===== config.mk =====
export PLATFORM = asap7
export DESIGN_NAME = pipe_stage_reg
export DESIGN_NICKNAME = d
export VERILOG_FILES = /design/src/rtl/pipe_pkg.sv /design/src/rtl/pipe_stage_reg_sat_counter.sv /design/src/rtl/pipe_stage_reg.sv
export SDC_FILE = /design/constraint.sdc
export NUM_CORES = 1
export LEC_CHECK = 0
export ABC_CLOCK_PERIOD_IN_PS = 570
export BUFFER_PORTS_ARGS = -buffer_cell BUFx2_ASAP7_75t_R
export CORE_MARGIN = 1
export CORE_UTILIZATION = 35
export CORNER = TC
export CTS_BUF_LIST = BUFx2_ASAP7_75t_R
export CTS_CLUSTER_DIAMETER = 50
export DETAILED_ROUTE_END_ITERATION = 8
export SLEW_MARGIN = 20
export SYNTH_ARGS = -nofsm -noshare
export SYNTH_HDL_FRONTEND = slang
export SYNTH_SLANG_ARGS = --single-unit
export TNS_END_PERCENT = 1

===== constraint.sdc =====
# times in ps, capacitances in fF
create_clock -name clk -period 570 [get_ports clk]
set_input_delay 114 -clock clk [delete_from_list [all_inputs] [get_ports clk]]
set_output_delay 114 -clock clk [all_outputs]
set_load 5 [all_outputs]

===== src/rtl/pipe_pkg.sv =====
// Shared types and constants for the pipeline stage register.
// The statistics counters are built only when PIPE_STAGE_STATS_EN is defined.
package pipe_pkg;

    // The occupancy output is wide enough for 0, 1 or 2 held entries.
    localparam int OCC_W = 2;

    // Default width of the statistics counters.
    localparam int DEF_CNT_W = 16;

    // Stage state, encoded as {skid_v, main_v}. 2'b10 (skid without main) is illegal.
    typedef enum logic [1:0] {
        PS_EMPTY = 2'b00,
        PS_ONE   = 2'b01,
        PS_FULL  = 2'b11
    } ps_state_e;

endpackage


===== src/rtl/pipe_stage_reg_sat_counter.sv =====
// Saturating event counter: counts up by one per inc cycle and sticks at all-ones.
// It is used for the statistics that exist only with PIPE_STAGE_STATS_EN.
module sat_counter
    import pipe_pkg::*;
#(
    parameter int CNT_W = DEF_CNT_W
) (
    input  logic             clk,
    input  logic             rst,
    input  logic             inc,
    input  logic             clear,
    output logic [CNT_W-1:0] count
);

    logic [CNT_W-1:0] count_reg;

    // Count qualifying cycles and stop at the maximum value instead of wrapping.
    always_ff @(posedge clk or negedge rst) begin
        if (!rst) begin
            count_reg <= '0;
        end else if (clear) begin
            count_reg <= '0;
        end else if (inc && (count_reg != {CNT_W{1'b1}})) begin
            count_reg <= count_reg + CNT_W'(1);
        end
    end

    assign count = count_reg;

endmodule


===== src/rtl/pipe_stage_reg.sv =====
// Pipeline stage register with valid/ready handshake and a 2-entry skid buffer.
// Define PIPE_STAGE_STATS_EN to add the stall_cnt/flush_cnt statistics ports.
module pipe_stage_reg
    import pipe_pkg::*;
#(
    parameter int WIDTH      = 32,
    parameter bit CLEAR_DATA = 1'b1,
    parameter int CNT_W      = DEF_CNT_W
) (
    input  logic             clk,
    input  logic             rst,
    input  logic             in_valid,
    output logic             in_ready,
    input  logic [WIDTH-1:0] in_data,
    output logic             out_valid,
    input  logic             out_ready,
    output logic [WIDTH-1:0] out_data,
    input  logic             flush,
    output logic [OCC_W-1:0] occupancy
`ifdef PIPE_STAGE_STATS_EN
    ,
    output logic [CNT_W-1:0] stall_cnt,
    output logic [CNT_W-1:0] flush_cnt
`endif
);

    if (WIDTH < 1 || CNT_W < 1) begin : g_bad_params
        $error("pipe_stage_reg: WIDTH and CNT_W must be at least 1");
    end

    logic             main_v_reg, main_v_next;
    logic             skid_v_reg, skid_v_next;
    logic [WIDTH-1:0] main_d_reg, main_d_next;
    logic [WIDTH-1:0] skid_d_reg, skid_d_next;
    logic             in_fire, out_fire;
    ps_state_e        state;

    // State is implied by the valid bits; decode it for the transition logic.
    assign state = ps_state_e'({skid_v_reg, main_v_reg});

    // in_ready depends on registered state plus the flush input only.
    assign in_ready  = !skid_v_reg && !flush;
    assign in_fire   = in_valid && in_ready;
    assign out_fire  = main_v_reg && out_ready;
    assign out_valid = main_v_reg;
    assign out_data  = main_d_reg;
    assign occupancy = OCC_W'(main_v_reg) + OCC_W'(skid_v_reg);

    // Next-state logic: data registers only change on the listed transitions.
    always_comb begin
        main_v_next = main_v_reg;
        skid_v_next = skid_v_reg;
        main_d_next = main_d_reg;
        skid_d_next = skid_d_reg;
        unique case (state)
            PS_EMPTY: begin
                if (in_fire) begin
                    main_v_next = 1'b1;
                    main_d_next = in_data;
                end
            end
            PS_ONE: begin
                if (in_fire && out_fire) begin
                    main_d_next = in_data;
                end else if (in_fire) begin
                    skid_v_next = 1'b1;
                    skid_d_next = in_data;
                end else if (out_fire) begin
                    main_v_next = 1'b0;
                end
            end
            PS_FULL: begin
                if (out_fire) begin
                    skid_v_next = 1'b0;
                    main_d_next = skid_d_reg;
                end
            end
            default: begin
                // Unreachable encoding: recover to empty.
                main_v_next = 1'b0;
                skid_v_next = 1'b0;
            end
        endcase
        // Flush overrides every transition; in_ready is already low so nothing is captured.
        if (flush) begin
            main_v_next = 1'b0;
            skid_v_next = 1'b0;
            if (CLEAR_DATA) begin
                main_d_next = '0;
                skid_d_next = '0;
            end else begin
                main_d_next = main_d_reg;
                skid_d_next = skid_d_reg;
            end
        end
    end

    // Stage registers; reset always clears data regardless of CLEAR_DATA.
    always_ff @(posedge clk or negedge rst) begin
        if (!rst) begin
            main_v_reg <= 1'b0;
            skid_v_reg <= 1'b0;
            main_d_reg <= '0;
            skid_d_reg <= '0;
        end else begin
            main_v_reg <= main_v_next;
            skid_v_reg <= skid_v_next;
            main_d_reg <= main_d_next;
            skid_d_reg <= skid_d_next;
        end
    end

`ifdef PIPE_STAGE_STATS_EN
    logic stall_inc;
    logic flush_inc;

    assign stall_inc = main_v_reg && !out_ready;
    assign flush_inc = flush && (main_v_reg || skid_v_reg);

    sat_counter #(
        .CNT_W (CNT_W)
    ) u_stall_cnt (
        .clk   (clk),
        .rst   (rst),
        .inc   (stall_inc),
        .clear (1'b0),
        .count (stall_cnt)
    );

    sat_counter #(
        .CNT_W (CNT_W)
    ) u_flush_cnt (
        .clk   (clk),
        .rst   (rst),
        .inc   (flush_inc),
        .clear (1'b0),
        .count (flush_cnt)
    );
`endif

endmodule


==> impl.org, run 1 <==
** Logic synthesis
- Most numerous cell types in the synthesized netlist :: DFFASRHQNx1_ASAP7_75t_R, INVx1_ASAP7_75t_R, OR3x1_ASAP7_75t_R, OA21x2_ASAP7_75t_R, OAI22x1_ASAP7_75t_R
- Counting flops and latches in the post-synthesis netlist gives 66.
- Gate Count Post-Synth :: 337
- Yosys top cell area share :: roughly 50%
- Largest family of logic cells by synthesized area :: compound AO/OA/AOI/OAI gates
- Largest cells by area after synthesis :: DFFASRHQNx1_ASAP7_75t_R, OAI22x1_ASAP7_75t_R, OR3x1_ASAP7_75t_R
- Flip-flop cell with the highest count after synthesis :: DFFASRHQNx1_ASAP7_75t_R
- Simple-Gate Fraction of Synth Area :: 12.7%
- Mean Syn Cell Area :: 0.148 um^2
- After Yosys synthesis, full adders, half adders and majority gates account for 0% of the synthesized area.
- The synthesized netlist devotes about a quarter of its cell area to compound gates.
- DFFASRHQNx1_ASAP7_75t_R takes more of the synthesized area than any other cell.
- The synthesized netlist devotes 0.321% of its cell area to XOR and XNOR gates.
- The number of different library cells used by synthesis comes to 26.
- Sequential area share after synthesis :: 50.0%
- Cell Area, Synth :: ~50 um^2
- Proportion of register bits with asynchronous set or reset after synthesis :: between 90% and 100%
- Count of yosys warnings during synthesis :: 1

** Drt
- WL M2 :: approximately 370 um
- First DRT Iteration DRCs :: 77
- Before antenna repair, the detailed router went through 3 iterations.
- Total via count in the routed design :: 3405
- For this run, design rule violations remaining after detail routing come to 0.
- Overall routed net length :: 1010 um
- In the routed layout, each cell is associated on average with a via count of 6.14.
- Detailed-routed wire length on M3 :: a little over 500 um
- The highest metal layer carrying signal wires in the routed design is M5.
- Antenna violation net count after detailed routing :: 0
- The routed design uses ~79 um of M4 wire.
- Post-DR wirelength/cell :: between 1.5 and 2 um

** Timing
- Slew margin rel. :: 32.7%
- Slew at the pin closest to its max-slew limit :: about 220 ps
- Summed over all failing endpoints, the final setup total negative slack is 0 ps.
- The final count of pins violating max slew was 0.
- Static timing analysis puts the maximum clock frequency at approximately 2400 MHz.
- Layout Skew :: 5.54 ps
- The count of endpoints failing hold in the final timing report came to 0.
- Setup repair after global routing left no endpoint under its margin.
- Setup violations, final :: 0
- Hold timing on the final database bottoms out at a slack of between 50 and 60 ps.
- Counting I/O delays and the setup requirement, the final critical path takes 419 ps.
- After layout, the worst path uses 73.5% of the clock period.

** Flow run
- Max-cap violations in this run came to 0.

** Clocking
- Clock insertion delay at the later pin of the skew report :: just over 60 ps
- Number of clock sinks :: 66
- CTS Root Cell :: BUFx2_ASAP7_75t_R
- Number of buffers inserted for hold repair after clock tree synthesis :: 0
- Clk slew on worst S/H paths :: between 30 and 40 ps
- Post-CTS repair changed the size of 0 cells.
- The longest clock path from root to sink contains 2 buffers.
- Post-CTS timing repair inserted 0 buffers for setup.
- In this run the number of H-tree levels came out at 3.
- Number of buffers created by CTS :: 9
- CTS tree :: done

** Power and ir drop
- Power share of the combinational group :: 25.6%
- Flop pwr share :: 45.8%
- The worst-case IR drop observed on VDD is ~0.0011 V.
- The internal power of the cells totals 0.151 mW.
- Leakage component of the power :: 36.1 nW
- Final Power :: approximately 0.25 mW
- For this design the ratio of total power to cell area is between 4000 and 5000 nW/um^2.
- In this run switching power makes up roughly 38% of total power.
- The clock network is responsible for ~28% of the overall power.
- Switching pwr :: 0.0947 mW

** Worst hold path
- In this run the most critical hold path is launched from skid_d_reg[19].
- The path with the worst hold slack has its endpoint at skid_d_reg[19].
- The path class of the tightest hold or removal check is reg -> reg.
- Along the worst hold path, the cell count comes to 1.

** Worst setup path
- In this run the critical register-to-register path is launched from skid_v_reg.
- Worst r2r dst :: out_data[1]
- STA classifies the critical path endpoint as an output pin.
- In this run the worst setup path begins at skid_v_reg.
- The number of cells on the worst reg-to-reg path is 5.
- Maximum fanout along the worst path :: 23
- Worst setup path class :: reg -> out
- Crit path launch type :: flip-flop
- Across all register-to-register paths, the minimum setup slack is ~250 ps.
- Arrival time at the worst endpoint :: 305 ps
- Data on the critical path is required at its endpoint by roughly 460 ps.

** Placement
- Placer Congestion :: approximately 0.52
- # port buffers :: 72
- Placement-stage cell area :: ~58 um^2
- Half-perimeter wire length of the detailed placement result :: about 690 um

** Floorplanning
- The die is between 10 and 15 um wide.
- Floorplan core area :: ~140 um^2
- During I/O placement, the number of pins put on the boundary was 73.
- Initial Utilization :: a little over a third
- Full die area :: 195 um^2
- In this run the core area contains 43 standard-cell rows.
- The die is approximately 14 um tall.

** Layout
- The net count of the finished layout is about 500.
- Cells fill a little over two fifths of the core in the end.
- With fillers left out, the area of the finished cells amounts to ~60 um^2.
- The post-route netlist has a little under a third of its cells at a drive strength greater than 1.
- From synthesis to final layout, the design area changed by 18.5%.
- # diodes :: 0

** Global route
- The number of global-route vias before repair came to between 3000 and 4000.
- First-pass GRT wire length :: 1650 um
- Across every metal layer, demand over resource in global routing totals under 10%.
- Global route total overflow :: 0
- Entering global routing, the biggest net connects 37 pins.

** Status
- Outcome :: finished clean
## how the worst max path moves through the flow
stage,endpoint,slack [ps],cells after the start
floorplan,in_ready,219,4
detailed placement,out_data[23],210,6
global placement,in_ready,210,4
CTS,occupancy[1],147,3
finish,occupancy[1],151,3
global route,occupancy[1],130,3
## worst max-delay path, cell delays in order, from the launching register on
cell and delay (ps):
DFFASRHQNx1_ASAP7_75t_R 66, OR2x2_ASAP7_75t_R 62, INVx2_ASAP7_75t_R 64, BUFx2_ASAP7_75t_R 45
## stage by stage
stage	setup slack [ps]	instances
floorplan	219	402
global placement	210	537
detailed placement	210	539
CTS	147	555
global route	130	555
finish	151	555
## final cells by class
class / count / area [um^2]
inverter: 68 / 3.03
multi-input combinational: 174 / 18.7
timing repair buffer: 79 / 6.04
tie: 66 / 2.89
clock inverter: 4 / 0.248
sequential: 66 / 25.0
fill: 735 / 78.7
clock buffer: 12 / 0.875
tap: 86 / 2.51
## cells in the final DEF, fill, tap and decap left out
master | Yosys | final
INVx1_ASAP7_75t_R | 66 | 66
AOI21x1_ASAP7_75t_R | 2 | 2
XOR2x2_ASAP7_75t_R | 1 | 1
TIEHIx1_ASAP7_75t_R | 1 | 66
AND3x1_ASAP7_75t_R | 11 | 11
AND2x2_ASAP7_75t_R | 2 | 2
AO21x2_ASAP7_75t_R | 3 | 4
OAI21x1_ASAP7_75t_R | 21 | 21
OA211x2_ASAP7_75t_R | 1 | 1
INVx2_ASAP7_75t_R | 1 | 4
NAND2x1_ASAP7_75t_R | 12 | 12
DFFASRHQNx1_ASAP7_75t_R | 66 | 66
NOR2x1_ASAP7_75t_R | 1 | 1
OA22x2_ASAP7_75t_R | 1 | 1
NAND3x2_ASAP7_75t_R | 1 | 1
INVx4_ASAP7_75t_R | 1 | 1
AO21x1_ASAP7_75t_R | 10 | 9
OAI22x1_ASAP7_75t_R | 32 | 32
OR3x1_ASAP7_75t_R | 42 | 42
BUFx2_ASAP7_75t_R | 11 | 84
OA21x2_ASAP7_75t_R | 33 | 33
INVx3_ASAP7_75t_R | 0 | 1
BUFx3_ASAP7_75t_R | 5 | 4
BUFx6f_ASAP7_75t_R | 6 | 3
OR2x2_ASAP7_75t_R | 1 | 1
## power groups by stage
| stage | clock network [mW] | logic (mW) | registers, mW |
|---|---|---|---|
| 2_1_floorplan | 0 | 0.0504 | 0.115 |
| 4_1_cts | 0.0716 | 0.0635 | 0.113 |
| 5_1_grt | 0.0762 | 0.0667 | 0.113 |
| 3_5_place_dp | 0 | 0.0634 | 0.116 |
| 3_3_place_gp | 0 | 0.0621 | 0.116 |
| 6_report | 0.0702 | 0.0631 | 0.113 |
## cells by family (layout without fill, tap and decap cells)
group | Yosys count | in the layout
compound gates | 103 | 103
xor+xnor | 1 | 1
buf+inv | 96 | 163
flops | 66 | 66
other cells | 1 | 66
simple gates | 70 | 70
## layer usage
metal / GRT usage [%] / vias up
M1: - / 1295
M2: 13.8 / 1884
M3: 13.5 / 173
M4: 2.23 / 53
M5: 2.92 / 0
M6: 0 / 0
M7: 0 / -
Power figures use the tool's default switching activity.
==> run 2: changes to the inputs <==
Settings changed: ABC_CLOCK_PERIOD_IN_PS 570 to 430.
Clock period 570 ps to 430 ps, I/O delays scaled along.
==> run 2 against run 1 <==
Compared with the run above:
- routed wire length fell by 0.89%
- first-iteration DRC count increased by 26%
- sequential share of layout area up 0.21 points
- clock power is 26% higher
- design area is 0.49% lower
- worst hold slack lost 2.7 ps
- power increased by 31%
- critical path type unchanged
- worst setup slack worse by 87 ps
- register-to-register slack got worse by 120 ps
==> impl.org, run 2 (synthesis gave the netlist of run 1 again) <==
** Status
- Outcome :: finished clean

** Timing
- The final count of pins violating max slew is 0 (unchanged).
- Slew margin rel. :: 32.0% (-0.76 points)
- Crit share post-route :: a little under nine tenths
- The measured slew at the worst slew-check pin is 218 ps (+2.42 ps).
- The minimum setup slack in the final design came to 64.0 ps (-87.0 ps).
- Final total negative setup slack :: 0 ps (unchanged)
- The smallest clock period supported by the final layout is computed as 366 ps.
- Final-report hold violation count :: 0 (unchanged)
- Timing would allow up to 2730 MHz.
- Layout Skew :: 6.36 ps (+0.813 ps)
- The count of final setup violators was 0 (unchanged).
- Unrepaired setup endpoints after global routing :: no

** Flow run
- Max-cap violations :: 0 (unchanged)

** Worst setup path
- The signal on the critical path passes through OR2x2 -> INVx2 -> BUFx2.
- The highest net fanout along the worst path came to 22 (-4.3%).
- The critical path's largest stage delay came to 93 ps (+28 ps).
- Required time worst endpoint :: 344 ps (-112 ps)
- Grouping stages by cell kind, the critical path spends the most delay in flip-flops.
- Buf+Inv Stages, Crit Path :: 2 (unchanged)
- Max stage delay cell, worst path :: DFFASRHQNx1_ASAP7_75t_R
- STA classifies the critical path startpoint as a flip-flop.
- The data arrival time of the critical path came to 280 ps (-25 ps).
- The worst setup path is captured at an output pin.
- The worst setup path is of the reg -> out kind.

** Layout
- Post-synthesis to final-layout area growth :: 18.0%
- The library cell used most frequently in the layout, excluding fill and tap cells, is BUFx2_ASAP7_75t_R.
- Final net count :: 500 (-0.20%)
- The share of cells above drive strength 1 was 29.8% (-0.30 points).
- # diodes :: 0 (unchanged)
- Cell Count, Final, Fillers Out :: 553 (-0.36%)
- Most frequent cells in the layout :: BUFx2_ASAP7_75t_R, INVx1_ASAP7_75t_R, DFFASRHQNx1_ASAP7_75t_R, TIEHIx1_ASAP7_75t_R, OR3x1_ASAP7_75t_R
- The total of fill cells in the finished design came to 778 (+5.9%).
- The final core utilization was 42.8% (-0.21 points).

** Drt
- The mean number of vias per cell came to 6.19 (+0.95%).
- The post-detailed-route wirelength per cell was 1.81 um (-0.53%).
- The remaining routing DRC violations is 0 (unchanged).
- The total via count in the routed design was 3425 (+0.59%).
- M4 wirelength from detailed routing :: 78 um (-1.3%)
- The routed length on M2 was 385 um (+4.9%).
- The total length of routed M3 wires was 485 um (-4.9%).
- Overall routed net length :: 1000 um (-0.89%)
- Antenna violation net count after detailed routing :: 0 (unchanged)
- The initial DRC count is 97 (+26%).
- The total iterations of the first detailed-routing run is 2 (-1).

** Worst hold path
- The path class of the tightest hold or removal check is in -> async.

** Global route
- The pin count of the biggest net entering global routing is 44 (+19%).
- GRT Total Usage :: 6.56% (-0.066 points)
- The aggregate global routing overflow came to 0 (unchanged).
- First-pass GRT wire length :: 1630 um (-1.4%)
- Via count of the first global-routing pass :: 3325 (-3.1%)

** Floorplanning
- Count of standard-cell rows :: 43 (unchanged)
- The overall die height is 14.0 um (unchanged).
- Full die area :: 195 um^2 (unchanged)
- The number of ports placed on the die boundary was 73 (unchanged).
- The core box area is 138 um^2 (unchanged).
- The effective utilization at floorplan was 36.2% (unchanged).
- Die Wd :: 14.0 um (unchanged)

** Clocking
- CTS Root Cell :: BUFx2_ASAP7_75t_R
- The clock latency reported for the late side of the worst-skew pair came to 63 ps (about the same).
- Post-CTS Setup Bufs :: 0 (unchanged)
- TritonCTS built the clock tree.
- CTS HTree Levels :: 3 (unchanged)
- The number of clock sinks was 66 (unchanged).
- Max clock buf depth :: 2 (unchanged)
- Clk slew on worst S/H paths :: 32 ps (about the same)
- The number of gates resized after cts came to 0 (unchanged).
- The CTS buffer count came to 9 (unchanged).
- The post-cts hold buffer count is 0 (unchanged).

** Power and ir drop
- The power density over the cells came to 5450 nW/um^2 (+31%).
- The overall power of the completed layout came to 0.321 mW (+31%).
- Leakage component of the power :: 35.8 nW (-1.0%)
- Peak VDD IR :: 0.00154 V (+36%)

** Placement
- The number of port buffers is 72 (unchanged).
- The routability-driven placement congestion ratio was 0.519 (+0.46%).
- The number of cells after detailed placement is 538 (-0.19%).
- The HPWL after detailed placement is 675 um (-2.8%).
- Post-Place Setup Slack :: 62.8 ps (-148 ps)
-- run 2: cell count changes in the layout (fill, tap and decap cells not counted), sizes merged --
| cell | change |
|---|---|
| BUF | -3 |
| INV | +1 |
-- run 2: metrics by stage --
stage / hold slack, ps / instance area, um^2
after floorplan: 53.9 / 52.8
after global placement: 55.6 / 57.9
after detailed placement: 56.4 / 57.9
after CTS: 47.6 / 59.0
after global routing: 44.4 / 59.0
final: 51.2 / 59.0
-- run 2: worst paths after layout --
check | depth (start not counted) | start | slack [ps] | endpoint
worst max-delay path | 3 | out_valid | 64 | occupancy[1]
worst min-delay path | 1 | rst | 51 | skid_d_reg[12]
min in group clk | 4 | in_data[10] | 52 | skid_d_reg[10]
max in group asynchronous | 2 | rst | 261 | skid_d_reg[15]
worst min register to register | 1 | skid_d_reg[3] | 54 | skid_d_reg[3]
worst max register to register | 4 | out_valid | 122 | skid_d_reg[25]
-- run 2: report_power, final --
group | internal, mW | switching [mW]
Sequential | 0.139 | 0.0108
Clock | 0.0265 | 0.0623
Combinational | 0.0308 | 0.0517
-- run 2: routing by layer --
metal  up-vias  GRT usage, %  part of all wire (%)
M1        1292             -                     -
M2        1882          14.4                    38
M3         192          12.8                    48
M4          59          1.82                   7.8
M5           0          3.30                   5.2
M6           0             0                     0
M7           -             0                     0
-- run 2: cell type report --
type | instances | area, um^2 | share of cell area (%)
Clock buffer | 10 | 0.729 | 1.24
Clock inverter | 5 | 0.306 | 0.519
Tie cell | 66 | 2.89 | 4.89
Inverter | 68 | 3.03 | 5.14
Multi-Input combinational cell | 174 | 18.7 | 31.6
Tap cell | 86 | 2.51 | 4.25
Sequential cell | 66 | 25.0 | 42.4
Timing Repair Buffer | 78 | 5.83 | 9.89
==> run 3: changes to the inputs <==
Settings changed: CORE_ASPECT_RATIO set to 1.75, CORE_UTILIZATION 35 to 55, PLACE_DENSITY set to 0.8.
==> run 3 against run 2 <==
Compared with the run above:
- design area is 0.44% higher
- combinational power hardly changed
- sequential share of layout area is 0.19 points lower
- sequential cell count stayed put
- critical path depth stayed put
- die area is 31% lower
- sequential power hardly changed
- routed wire length is 5.1% lower
- first-iteration DRC count is 30% lower
- clock-buffer cell count stayed put
==> impl.org, run 3 (synthesis gave the netlist of run 1 again) <==
** Layout
- The number of standard cells in the layout, taps in and fillers out was 560 (+1.3%).
- Final net count :: 500 (unchanged)
- Most frequent cells in the layout :: BUFx2_ASAP7_75t_R, INVx1_ASAP7_75t_R, DFFASRHQNx1_ASAP7_75t_R, TIEHIx1_ASAP7_75t_R, OR3x1_ASAP7_75t_R
- Leaving out fill and tap cells, the most frequent cell in the layout is BUFx2_ASAP7_75t_R.
- The antenna cell count was 0 (unchanged).
- The area growth from synthesis to layout is 18.5%.
- The share of cells above drive strength 1 was 29.9% (+0.15 points).

** Worst setup path
- Worst setup path class :: reg -> out
- Crit path launch type :: flip-flop
- Setup slack of the most critical reg-to-reg path :: 125 ps (+3 ps)
- The worst path required time came to 344 ps (about the same).
- Worst flop-to-flop path startpoint :: skid_v_reg
- The worst setup path is captured at an output pin.
- The highest net fanout along the worst path is 23 (+4.5%).
- The data arrival time of the critical path is 278 ps (-2 ps).
- In this run the critical register-to-register path is captured at skid_d_reg[28].
- The number of cells traversed by the worst register-to-register path is 4 (unchanged).

** Clocking
- The clock latency reported for the late side of the worst-skew pair is 63 ps (about the same).
- The number of H-tree levels was 3 (unchanged).
- The post-CTS setup buffer count came to 0 (unchanged).
- Max clock buf depth :: 2 (unchanged)
- The cell sitting at the root of the clock tree is a BUFx2_ASAP7_75t_R.
- The number of gates resized after cts came to 0 (unchanged).
- The CTS buffer count came to 9 (unchanged).
- TritonCTS built the clock tree.
- Number of buffers inserted for hold repair after clock tree synthesis :: 0 (unchanged)
- The number of clock sinks is 66 (unchanged).
- The CTS clock-pin slew for the worst setup and hold paths is 37 ps (+4 ps).

** Drt
- The total wire length after detailed routing is 950 um (-5.1%).
- The initial DRC count came to 68 (-30%).
- The mean number of vias per cell is 6.08 (-1.8%).
- The remaining number of nets flagged by the antenna check after routing is 0 (unchanged).
- The total via count in the routed design is 3407 (-0.53%).
- The post-detailed-route wirelength per cell came to 1.70 um (-6.3%).
- Iteration count of the initial detailed-routing pass :: 3 (+1)
- The remaining routing DRC violations was 0 (unchanged).

** Timing
- The final period utilization is 84.6% (-0.54 points).
- Min cycle time layout :: 364 ps (-2.33 ps)
- The highest clock rate is 2750 MHz (+0.64%).
- The count of endpoints failing hold in the final timing report was 0 (unchanged).
- The count of final setup violators was 0 (unchanged).
- The final count of pins violating max slew is 0 (unchanged).
- The relative slew slack came to 33.2% (+1.3 points).
- Setup repair after global routing left no endpoint under its margin.
- The measured slew at the worst slew-check pin was 214 ps (-4.02 ps).
- The aggregate negative setup slack is 0 ps (unchanged).
- Layout Skew :: 4.41 ps (-1.95 ps)

** Global route
- M2 usage :: 16.7% (+2.3 points)
- The M3 usage in global routing is 20.6% (+7.8 points).
- After global routing, the most crowded layer is M3.
- The M4 global-route usage is 3.27% (+1.5 points).
- GRT Total Usage :: 9.17% (+2.6 points)
- The global-route wire length before repair is 1570 um (-3.8%).
- The aggregate global routing overflow was 0 (unchanged).
- The number of global-route vias before repair came to 3402 (+2.3%).
- The pin count of the biggest net entering global routing was 39 (-11%).

** Placement
- Placer Congestion :: 0.527 (+1.4%)
- Half-perimeter wire length of the detailed placement result :: 675 um (about the same)
- The number of cells after detailed placement is 544 (+1.1%).
- # port buffers :: 72 (unchanged)

** Floorplanning
- The number of ports placed on the die boundary is 73 (unchanged).
- The core box area came to 88.5 um^2 (-36%).
- Die extent in y :: 14.6 um (+4.7%)
- Initial Utilization :: 56.5% (+20 points)
- The die extent in x was 9.21 um (-34%).
- The die outline area came to 135 um^2 (-31%).
- The count of standard-cell rows was 46 (+7.0%).

** Power and ir drop
- The part of the total power dissipated in the clock network came to 28.5% (+0.9 points).
- The cell leakage power was 35.9 nW (+0.29%).
- Total power per unit cell area :: 5490 nW/um^2 (+0.78%)
- The switching power was 0.128 mW (+2.4%).
- Design internal power :: 0.198 mW (+0.49%)
- Flop pwr share :: 46.1% (-0.6 points)
- The worst IR drop on VDD is 0.00136 V (-11%).
- The part of the power in combinational logic was 25.4% (-0.3 points).
- The switching part of the total came to 39.3% (+0.44 points).

** Worst hold path
- The path with the worst hold slack has its endpoint at skid_d_reg[5].
- Worst hold stages :: 4
- The startpoint identified for the worst hold timing path is in_data[5].
- The path class of the tightest hold or removal check is in -> reg.

** Status
- Outcome :: finished clean

** Flow run
- Max-cap violations :: 0 (unchanged)
## run 3: changes by cell type in the layout (fill, tap and decap cells not counted)
cell,before,now
INVx4_ASAP7_75t_R,1,2
## run 3: critical path, stage by stage, from the launching register on
cell                     delay [ps]
DFFASRHQNx1_ASAP7_75t_R          89
BUFx3_ASAP7_75t_R                51
XOR2x2_ASAP7_75t_R               43
BUFx2_ASAP7_75t_R                27
## run 3: worst max path at each step
stage / to / depth (start not counted) / from / slack (ps)
2_1_floorplan: in_ready / 4 / flush / 135
3_3_place_gp: out_data[14] / 4 / flush / 79
3_5_place_dp: out_data[14] / 4 / flush / 72
4_1_cts: occupancy[1] / 3 / skid_v_reg / 64
5_1_grt: occupancy[1] / 3 / skid_v_reg / 55
6_report: occupancy[0] / 3 / skid_v_reg / 66
## run 3: layout make-up
class                   count  area, um^2
flip-flops and latches     66        25.0
clock buffers              10       0.729
well taps                  92        2.68
tie cells                  66        2.89
fillers                   504        29.3
inverters                  68        3.03
clock inverters             6       0.394
repair buffers             78        5.83
multi-input cells         174        18.7
## run 3: per-stage QoR
stage / cell area [um^2] / power (mW) / setup WS (ps) / util (%) / hold WS [ps]
floorplan: 52.8 / 0.219 / 135 / - / 53.9
global placement: 58.1 / 0.235 / 79.2 / 65.6 / 55.3
detailed placement: 58.1 / 0.237 / 72.4 / 65.6 / 56.1
CTS: 59.2 / 0.326 / 63.9 / 66.9 / 46.2
global route: 59.2 / 0.337 / 55.4 / 66.9 / 42.2
finish: 59.2 / 0.325 / 66.3 / 66.9 / 47.1
## run 3: per-layer routing
metal | share of wire, % | routed length [um] | vias up
M7 | 0 | 0 | -
M2 | 30 | 289 | 1857
M6 | 0 | 0 | 0
M5 | 5.1 | 48 | 0
M1 | - | - | 1293
M3 | 55 | 526 | 211
M4 | 9.1 | 86 | 46
## run 3: power groups by stage
stage	sequential, mW	clock [mW]	combinational (mW)
6_report	0.150	0.0927	0.0825
5_1_grt	0.151	0.0993	0.0866
4_1_cts	0.150	0.0937	0.0827
3_5_place_dp	0.154	0	0.0825
3_3_place_gp	0.154	0	0.0815
2_1_floorplan	0.152	0	0.0667
